==> config.mk <==
export PLATFORM = ihp-sg13g2
export DESIGN_NAME = gray_ptr_ctrl
export DESIGN_NICKNAME = d
export VERILOG_FILES = /design/src/rtl/gray_pkg.sv /design/src/rtl/binary_to_gray.sv /design/src/rtl/gray_ptr_ctrl.sv
export SDC_FILE = /design/constraint.sdc
export NUM_CORES = 1
export LEC_CHECK = 0
export ABC_CLOCK_PERIOD_IN_PS = 2800
export BUFFER_PORTS_ARGS = -buffer_cell sg13g2_buf_2
export CORE_UTILIZATION = 40
export DETAILED_ROUTE_END_ITERATION = 8
export PLACE_DENSITY = 0.73
export SYNTH_ARGS = -nofsm -noshare
export SYNTH_HDL_FRONTEND = slang
export SYNTH_SLANG_ARGS = --single-unit
==> constraint.sdc <==
create_clock -name clk -period 2.8 [get_ports clk]
set_input_delay 0.14 -clock clk [delete_from_list [all_inputs] [get_ports clk]]
set_output_delay 0.14 -clock clk [all_outputs]
set_load 0.03 [all_outputs]
==> src/rtl/gray_pkg.sv <==
// Shared pointer types and helpers for the Gray-coded FIFO pointer controller.
package gray_pkg;

  localparam int unsigned DEF_ADDR_WIDTH = 4;
  localparam int unsigned PTR_W          = DEF_ADDR_WIDTH + 1;

  typedef logic [PTR_W-1:0] ptr_t;

  // Full when the pointers differ only in the wrap bit above the address bits.
  function automatic logic ptr_full(input logic [31:0] wr, input logic [31:0] rd,
                                    input int unsigned aw);
    logic [31:0] mask;
    logic [31:0] diff;
    mask = (32'd1 << (aw + 32'd1)) - 32'd1;
    diff = (wr ^ rd) & mask;
    return (diff == (32'd1 << aw));
  endfunction

endpackage

==> src/rtl/binary_to_gray.sv <==
// Combinational binary-to-reflected-Gray converter.
module binary_to_gray #(
  parameter int unsigned WIDTH = 5
) (
  input  logic [WIDTH-1:0] bin,
  output logic [WIDTH-1:0] gray
);

  assign gray = bin ^ (bin >> 1);

endmodule

==> src/rtl/gray_ptr_ctrl.sv <==
// Single-clock FIFO pointer controller: gated push/pop, occupancy flags and
// registered Gray pointers for a downstream clock-domain crossing.
module gray_ptr_ctrl
  import gray_pkg::*;
#(
  parameter int unsigned ADDR_WIDTH = 4,
  parameter int unsigned AF_LEVEL   = 12
) (
  input  logic                  clk,
  input  logic                  reset,
  input  logic                  flush,
  input  logic                  wr_req,
  output logic                  wr_ready,
  output logic [ADDR_WIDTH-1:0] wr_addr,
  input  logic                  rd_req,
  output logic                  rd_ready,
  output logic [ADDR_WIDTH-1:0] rd_addr,
  output logic [ADDR_WIDTH:0]   wr_ptr_gray,
  output logic [ADDR_WIDTH:0]   rd_ptr_gray,
  output logic [ADDR_WIDTH:0]   count,
  output logic                  full,
  output logic                  empty,
  output logic                  almost_full
);

  localparam int unsigned W = ADDR_WIDTH + 1;

  logic [W-1:0] wr_ptr_r, rd_ptr_r;
  logic [W-1:0] wr_nxt_s, rd_nxt_s;
  logic [W-1:0] wr_gray_nxt_s, rd_gray_nxt_s;
  logic [W-1:0] wr_gray_r, rd_gray_r;
  logic [W-1:0] count_r, count_nxt_s;
  logic         full_r, empty_r, af_r;
  logic         full_nxt_s, empty_nxt_s, af_nxt_s;
  logic         wr_fire_s, rd_fire_s;

  assign wr_ready    = ~full_r & ~flush;
  assign rd_ready    = ~empty_r & ~flush;
  assign wr_addr     = wr_ptr_r[ADDR_WIDTH-1:0];
  assign rd_addr     = rd_ptr_r[ADDR_WIDTH-1:0];
  assign wr_ptr_gray = wr_gray_r;
  assign rd_ptr_gray = rd_gray_r;
  assign count       = count_r;
  assign full        = full_r;
  assign empty       = empty_r;
  assign almost_full = af_r;

  // Next-state pointers and the status they imply, so flags carry no lag.
  always_comb begin
    wr_fire_s = wr_req & wr_ready;
    rd_fire_s = rd_req & rd_ready;
    if (flush) begin
      wr_nxt_s = {W{1'b0}};
      rd_nxt_s = {W{1'b0}};
    end else begin
      wr_nxt_s = wr_ptr_r + {{(W-1){1'b0}}, wr_fire_s};
      rd_nxt_s = rd_ptr_r + {{(W-1){1'b0}}, rd_fire_s};
    end
    count_nxt_s = wr_nxt_s - rd_nxt_s;
    full_nxt_s  = ptr_full(32'(wr_nxt_s), 32'(rd_nxt_s), ADDR_WIDTH);
    empty_nxt_s = (wr_nxt_s == rd_nxt_s);
    af_nxt_s    = (32'(count_nxt_s) >= 32'(AF_LEVEL));
  end

  binary_to_gray #(.WIDTH(W)) u_wr_b2g (.bin(wr_nxt_s), .gray(wr_gray_nxt_s));
  binary_to_gray #(.WIDTH(W)) u_rd_b2g (.bin(rd_nxt_s), .gray(rd_gray_nxt_s));

  // Pointer, Gray and status state registered together on every edge.
  always_ff @(posedge clk or posedge reset) begin
    if (reset) begin
      wr_ptr_r  <= {W{1'b0}};
      rd_ptr_r  <= {W{1'b0}};
      wr_gray_r <= {W{1'b0}};
      rd_gray_r <= {W{1'b0}};
      count_r   <= {W{1'b0}};
      full_r    <= 1'b0;
      empty_r   <= 1'b1;
      af_r      <= 1'b0;
    end else begin
      wr_ptr_r  <= wr_nxt_s;
      rd_ptr_r  <= rd_nxt_s;
      wr_gray_r <= wr_gray_nxt_s;
      rd_gray_r <= rd_gray_nxt_s;
      count_r   <= count_nxt_s;
      full_r    <= full_nxt_s;
      empty_r   <= empty_nxt_s;
      af_r      <= af_nxt_s;
    end
  end

endmodule

==> results of run 1 <==
## cell type report
class                   count  area, µm²  area share, %
flip-flops and latches     26       1270           46.5
multi-input cells          89       1010           36.7
repair buffers             38        334           12.2
clock buffers               5       72.6           2.65
inverters                   8       43.5           1.59
clock inverters             2       10.9          0.397
## stage by stage
step / hold WS (ns) / setup slack, ns / cells / util [%] / power, mW
after floorplan: 0.334 / 1.39 / 126 / - / 0.698
after global placement: 0.298 / 1.28 / 161 / 48.5 / 0.753
after detailed placement: 0.299 / 1.16 / 161 / 48.5 / 0.758
after CTS: 0.222 / 1.25 / 168 / 50.0 / 0.904
after global routing: 0.221 / 1.07 / 168 / 50.0 / 0.935
final: 0.220 / 1.23 / 168 / 50.0 / 0.897
## cells in the mapped netlist (2+ instances only)
master    count  area [µm²]
nor3_1        4        36.3
mux2_2        3        59.9
nand4_1       2        21.8
and3_1        3        38.1
nor2_1       19         138
nand2b_1      4        36.3
nor2b_1       4        36.3
and2_1        2        18.1
dfrbpq_1     26        1270
a21oi_1       3        27.2
xor2_1       10         145
xnor2_1       9         131
nand2_1       3        21.8
mux2_1        3        54.4
a221oi_1      2        29.0
buf_4         3        43.5
a21oi_2       2        29.0
or3_2         2        29.0
inv_1         8        43.5
o21ai_1       5        45.4
nand3b_1      2        25.4
## power breakdown
part / internal, mW / switching, mW / total, mW
logic: 0.0620 / 0.107 / 0.169
clock network: 0.0682 / 0.0801 / 0.148
registers: 0.565 / 0.0149 / 0.580
total: 0.695 / 0.202 / 0.897
## registers in the layout, indices dropped and copies added, names as in the netlist
signal       flops
almost_full      1
count            5
empty            1
full             1
rd_ptr_gray      5
rd_ptr_r         4
wr_ptr_gray      5
wr_ptr_r         4
## per-layer routing
metal	track usage (%)	vias up	share of wire (%)
Metal3	8.03	16	45
Metal5	0	-	0
Metal1	-	526	-
Metal2	12.4	478	54
Metal4	0	0	1.3
## logic make-up (layout without fill, tap and decap cells)
group                     Yosys count  count (layout)  synth area share, %
muxes                               6               6                 4.83
buffers and inverters              11              53                 3.68
AOI/OAI and AO/OA                  13              13                 6.06
and+or+nand+nor                    51              51                 19.9
xor gates and xnor gates           19              19                 11.7
DFF                                26              26                 53.8
## placed cells by master, fill, tap and decap left out, types with 4 or more instances in the layout
master,instances
buf_2,32
dfrbpq_1,26
nor2_1,19
inv_1,10
xor2_1,10
xnor2_1,9
buf_1,6
o21ai_1,5
buf_4,5
nor2b_1,4
nor3_1,4
nand2b_1,4
## worst max path at each step
| stage | startpoint | endpoint | slack (ns) | depth (start not counted) |
|---|---|---|---|---|
| 3_3_place_gp | flush | almost_full | 1.28 | 10 |
| 6_report | wr_ptr_r[0] | count[4] | 1.23 | 7 |
| 4_1_cts | wr_ptr_r[0] | count[4] | 1.25 | 7 |
| 3_5_place_dp | flush | count[4] | 1.16 | 10 |
| 2_1_floorplan | rd_ptr_r[0] | almost_full | 1.39 | 7 |
| 5_1_grt | wr_ptr_r[0] | almost_full | 1.07 | 7 |
## worst reg2reg max path, delay by kind of cell, from the launching register on
family / cells / stage delay (ns)
AO/OA/AOI/OAI: 4 / 0.62
flip-flops: 1 / 0.23
multiplexers: 1 / 0.24
AND/OR/NAND/NOR: 1 / 0.24
XOR/XNOR: 1 / 0.11
==> reports/metrics.cfg, run 1 <==
[sta]
skew_ns=0.00801
maxSlewHeadroom_pct=88.3
drv_fanout=0
period_minus_slack_ns=1.57
final.setup.tns_ns=0
hold_viol=0
fmax_mhz=637
drv_slew=0
rsz0062_at_grt=false
worst-slew-pin-transition_ns=0.293
period_share_pct=56.0
finalSetupViolations=0

[logic_synthesis]
yosys_warnings=1
synth_cell_type_count=28
synth_seq_cells=26
netlist_instances=126
synthesis.area_um2=2370
synth_seq_area_share_pct=53.8
syn-num-nets=131
synth.avg_cell_area_um2=18.8
synthFlopType=dfrbpq_1

[critical_path]
end_kind=flip-flop
cpMostUsedCell=o21ai_1
timing.reg2reg.setup_slack_ns=1.23
cp.arrival_ns=1.64
r2r_end=count[4]
reg2reg_depth=7
cp_num_buf_inv=0
path_delay_family=compound AO/OA/AOI/OAI gates
required_ns=2.87
path_cells=nand3b_1, mux2_2, a221oi_1, o21ai_1, a21oi_2, o21ai_1, xnor2_1
regToRegStartpoint=wr_ptr_r[0]
max_stage_delay_ns=0.24
worstSetupStartpointType=flip-flop
cp_max_fo=6
criticalPathCategory=reg -> reg
cp_slowest_cell=nand3b_1

[global_routing]
grt_pass1_wl_mm=6.85
overflow=0
grt_pass1_vias=1049
grt_max_degree=9
track_usage_pct=4.97
grt_antenna_before_repair=0

[flow_run]
drv_cap=0

[clock_network]
clock-root-buffer=buf_4
cts_setup_buffers=0
clkTransAtPathRegs_ns=0.05
cts_buffer_depth=2
insertion_delay_ns=0.20
cts-resized-gates=0
cts.sink_count=26
cts_tree=built
htreeDepth=2
postCtsHoldBufs=0
cts_buffers=5

[power]
powerDensity_nw_per_um2=328
p_leak_nw=184
max-vdd-ir-drop_mv=1.54

[placement]
gp_congestion=0.468
portBuffers=32
hpwl_mm=3.31
placed_cell_area_um2=2660

[drt]
drc=0
dr_wl_metal3_mm=1.91
wirelength_mm=4.25
dr.pass1.iters=4
num_vias=1020
wl_metal2_mm=2.29
via_per_inst=6.07
ant_nets=0
routedWlPerCell_um=25.3
drt_iter0_drc=40
wl_metal4_um=57

[finish]
fill_cells=316
diodes=0
nNetsFinal=173
area.growth.synth_to_final_pct=15.8
fin_area_um2=2740
drive_gt1_share_pct=27.4

[die]
core_area_um2=5480
rows=19
die_h_um=112
start_util_pct=43.2
fp.dieArea_um2=12500
tap_cells=0
die_x_um=112
ios=33

[status]
status=finished clean

[worst_hold_path]
hold_class=in -> async

(Power assumes the default switching activity.)
==> run 2, diff against run 1 <==
--- a/config.mk
+++ b/config.mk
@@ -5,7 +5,8 @@
 export SDC_FILE = /design/constraint.sdc
 export NUM_CORES = 1
 export LEC_CHECK = 0
-export ABC_CLOCK_PERIOD_IN_PS = 2800
+export ABC_AREA = 1
+export ABC_CLOCK_PERIOD_IN_PS = 1500
 export BUFFER_PORTS_ARGS = -buffer_cell sg13g2_buf_2
 export CORE_UTILIZATION = 40
 export DETAILED_ROUTE_END_ITERATION = 8
==> constraint.sdc (replaced) <==
create_clock -name clk -period 1.5 [get_ports clk]
set_input_delay 0.075 -clock clk [delete_from_list [all_inputs] [get_ports clk]]
set_output_delay 0.075 -clock clk [all_outputs]
set_load 0.03 [all_outputs]
==> run 2 against run 1 <==
Compared with the run above: non-clock buffer count up 14; sequential cell count did not move; via count grew 10%; sequential share of layout area decreased by 1.7 points; die area fell by 1.9%.
==> reports/metrics.cfg, run 2 <==
[finish]
diodes=0  ; unchanged
drive_gt1_share_pct=31.9  ; +4.5 points
final_core_util_pct=52.6  ; +2.6 points
nNetsFinal=209  ; +21%
regArea_um2=1280  ; +0.14%
multi_input_area_um2=922  ; -8.3%
fill_cells=328  ; +3.8%
layout_common_cells=33 x buf_2, 26 x nand2_1, 25 x dfrbpq_1
fin_area_um2=2850  ; +3.9%
final_common_cell=buf_2
fin_cells=204  ; +21%
area.growth.synth_to_final_pct=23.7

[sta]
worst_hold_slack_ns=0.172  ; -0.0483 ns
fmax_mhz=717  ; +12%
finalSetupViolations=0  ; unchanged
final.setup.tns_ns=0  ; unchanged
period_minus_slack_ns=1.40  ; -0.174 ns
maxSlewHeadroom_pct=90.3  ; +2.0 points
hold_viol=0  ; unchanged
rsz0062_at_grt=true
drv_slew=0  ; unchanged
drv_fanout=0  ; unchanged
layout_setup_ws_ns=0.105  ; -1.13 ns
worst-slew-pin-transition_ns=0.243  ; -0.0500 ns
period_share_pct=93.0  ; +37 points
skew_ns=0.00523  ; -0.00278 ns

[clock_network]
cts.sink_count=26  ; unchanged
cts_tree=built
clkTransAtPathRegs_ns=0.05  ; about the same
insertion_delay_ns=0.20  ; about the same
htreeDepth=2  ; unchanged
cts_buffers=5  ; unchanged
cts_buffer_depth=2  ; unchanged
clock-root-buffer=buf_4

[global_routing]
grt_max_degree=9  ; unchanged
grt_use_metal4_pct=0.275  ; +0.27 points
track_usage_pct=5.36  ; +0.39 points
grt_util_metal2_pct=13.3  ; +0.94 points
grt_antenna_before_repair=0  ; unchanged
grt_pass1_vias=1098  ; +4.7%
overflow=0  ; unchanged
grt_util_metal3_pct=8.48  ; +0.45 points
grt_pass1_wl_mm=7.05  ; +2.9%
busiest_layer=Metal2

[die]
tap_cells=0  ; unchanged
fp.dieArea_um2=12300  ; -1.9%
core_area_um2=5410  ; -1.3%
start_util_pct=42.5  ; -0.66 points
die_h_um=111  ; -0.96%
rows=19  ; unchanged
die_x_um=111  ; -0.96%
ios=33  ; unchanged

[drt]
wirelength_mm=4.62  ; +8.8%
via_per_inst=5.50  ; -9.4%
routedWlPerCell_um=22.7  ; -10%
drc=0  ; unchanged
ant_nets=0  ; unchanged
dr.pass1.iters=4  ; unchanged
drt_iter0_drc=76  ; +90%
num_vias=1122  ; +10%

[power]
powerDensity_nw_per_um2=541  ; +65%
p_total_mw=1.54  ; +72%
max-vdd-ir-drop_mv=6.40  ; +320%
p_leak_nw=173  ; -6.4%

[logic_synthesis]
syn-num-nets=152  ; +16%
synthTopCellsByCount=32 x nand2_1, 26 x dfrbpq_1, 19 x inv_1
netlist_instances=147  ; +17%
yosys_warnings=1  ; unchanged
synth_seq_cells=26  ; unchanged
yosysTopAreaCell=dfrbpq_1
synthTopCellsByArea=dfrbpq_1 55%, nand2_1 10%, nand3_1 5.9%
yosysMostFrequentCell=nand2_1
synthFlopType=dfrbpq_1
synth_seq_area_share_pct=55.4  ; +1.5 points
synth_top_area_share_pct=55.4  ; +1.5 points
synth.avg_cell_area_um2=15.7  ; -17%
synthesis.area_um2=2300  ; -2.8%
synth_cell_type_count=20  ; -29%

[critical_path]
cp.arrival_ns=1.48  ; -0.16 ns
cp_num_buf_inv=4  ; +4
required_ns=1.58  ; -1.29 ns
cp_max_fo=4  ; -2
path_cells=nor2_2, nand3_1, buf_1, inv_1, a21oi_1, buf_1, and2_1, inv_1, nand2_1, nor3_1, nand3_1, nand2b_1
criticalPathCategory=reg -> reg
worstSetupStartpointType=flip-flop
path_delay_family=simple AND/OR/NAND/NOR gates
end_kind=flip-flop
cp_slowest_cell=dfrbpq_1
max_stage_delay_ns=0.19  ; -0.05 ns

[placement]
dp_cells=186  ; +16%
place_ws_ns=0.113  ; -1.05 ns
placed_cell_area_um2=2640  ; -0.61%
portBuffers=32  ; unchanged
hpwl_mm=3.64  ; +9.9%
gp_congestion=0.458  ; -2.1%

[flow_run]
drv_cap=0  ; unchanged

[worst_hold_path]
hold_class=in -> async

[status]
status=finished clean

-- run 2: metal layers --
layer	share of wire (%)	routed length, µm
Metal2	54	2500
Metal3	43	1970
Metal4	3.3	152
Metal5	0	0
-- run 2: worst paths after layout --
path                                start              to  slack [ns]  cells after the start
hold / removal                      reset        count[4]        0.17                      2
max in group asynchronous           reset            full        1.02                      3
hold reg to reg            wr_ptr_gray[4]  wr_ptr_gray[3]        0.32                      1
setup / recovery                     full           empty        0.10                     12
min in group clk                   wr_req     wr_ptr_r[0]        0.21                      4
setup reg to reg                     full           empty        0.10                     12
-- run 2: kinds of logic after synthesis --
family | after synthesis | share of synthesized area [%]
and+or+nand+nor | 81 | 30.0
DFF | 26 | 55.4
buffers and inverters | 23 | 5.84
AOI/OAI and AO/OA | 9 | 3.79
xor gates and xnor gates | 8 | 5.05
-- run 2: cell type report --
cell class | instances | share of cell area (%)
clock buffer | 5 | 2.55
clock inverter | 2 | 0.382
inverter | 21 | 4.27
multi-input combinational | 98 | 32.4
sequential | 26 | 44.8
timing repair buffer | 52 | 15.6
-- run 2: what timing repair did --
item,CTS,global route
endpoints found under the hold margin,0,0
setup buffers,0,11
gates resized for setup,0,11
endpoints found under the setup margin,0,5
hold buffers,0,0
-- run 2: report_power, final --
part | total (mW) | switching (mW) | internal [mW]
Sequential | 1.03 | 0.0172 | 1.01
Combinational | 0.235 | 0.154 | 0.0808
Clock | 0.276 | 0.148 | 0.127
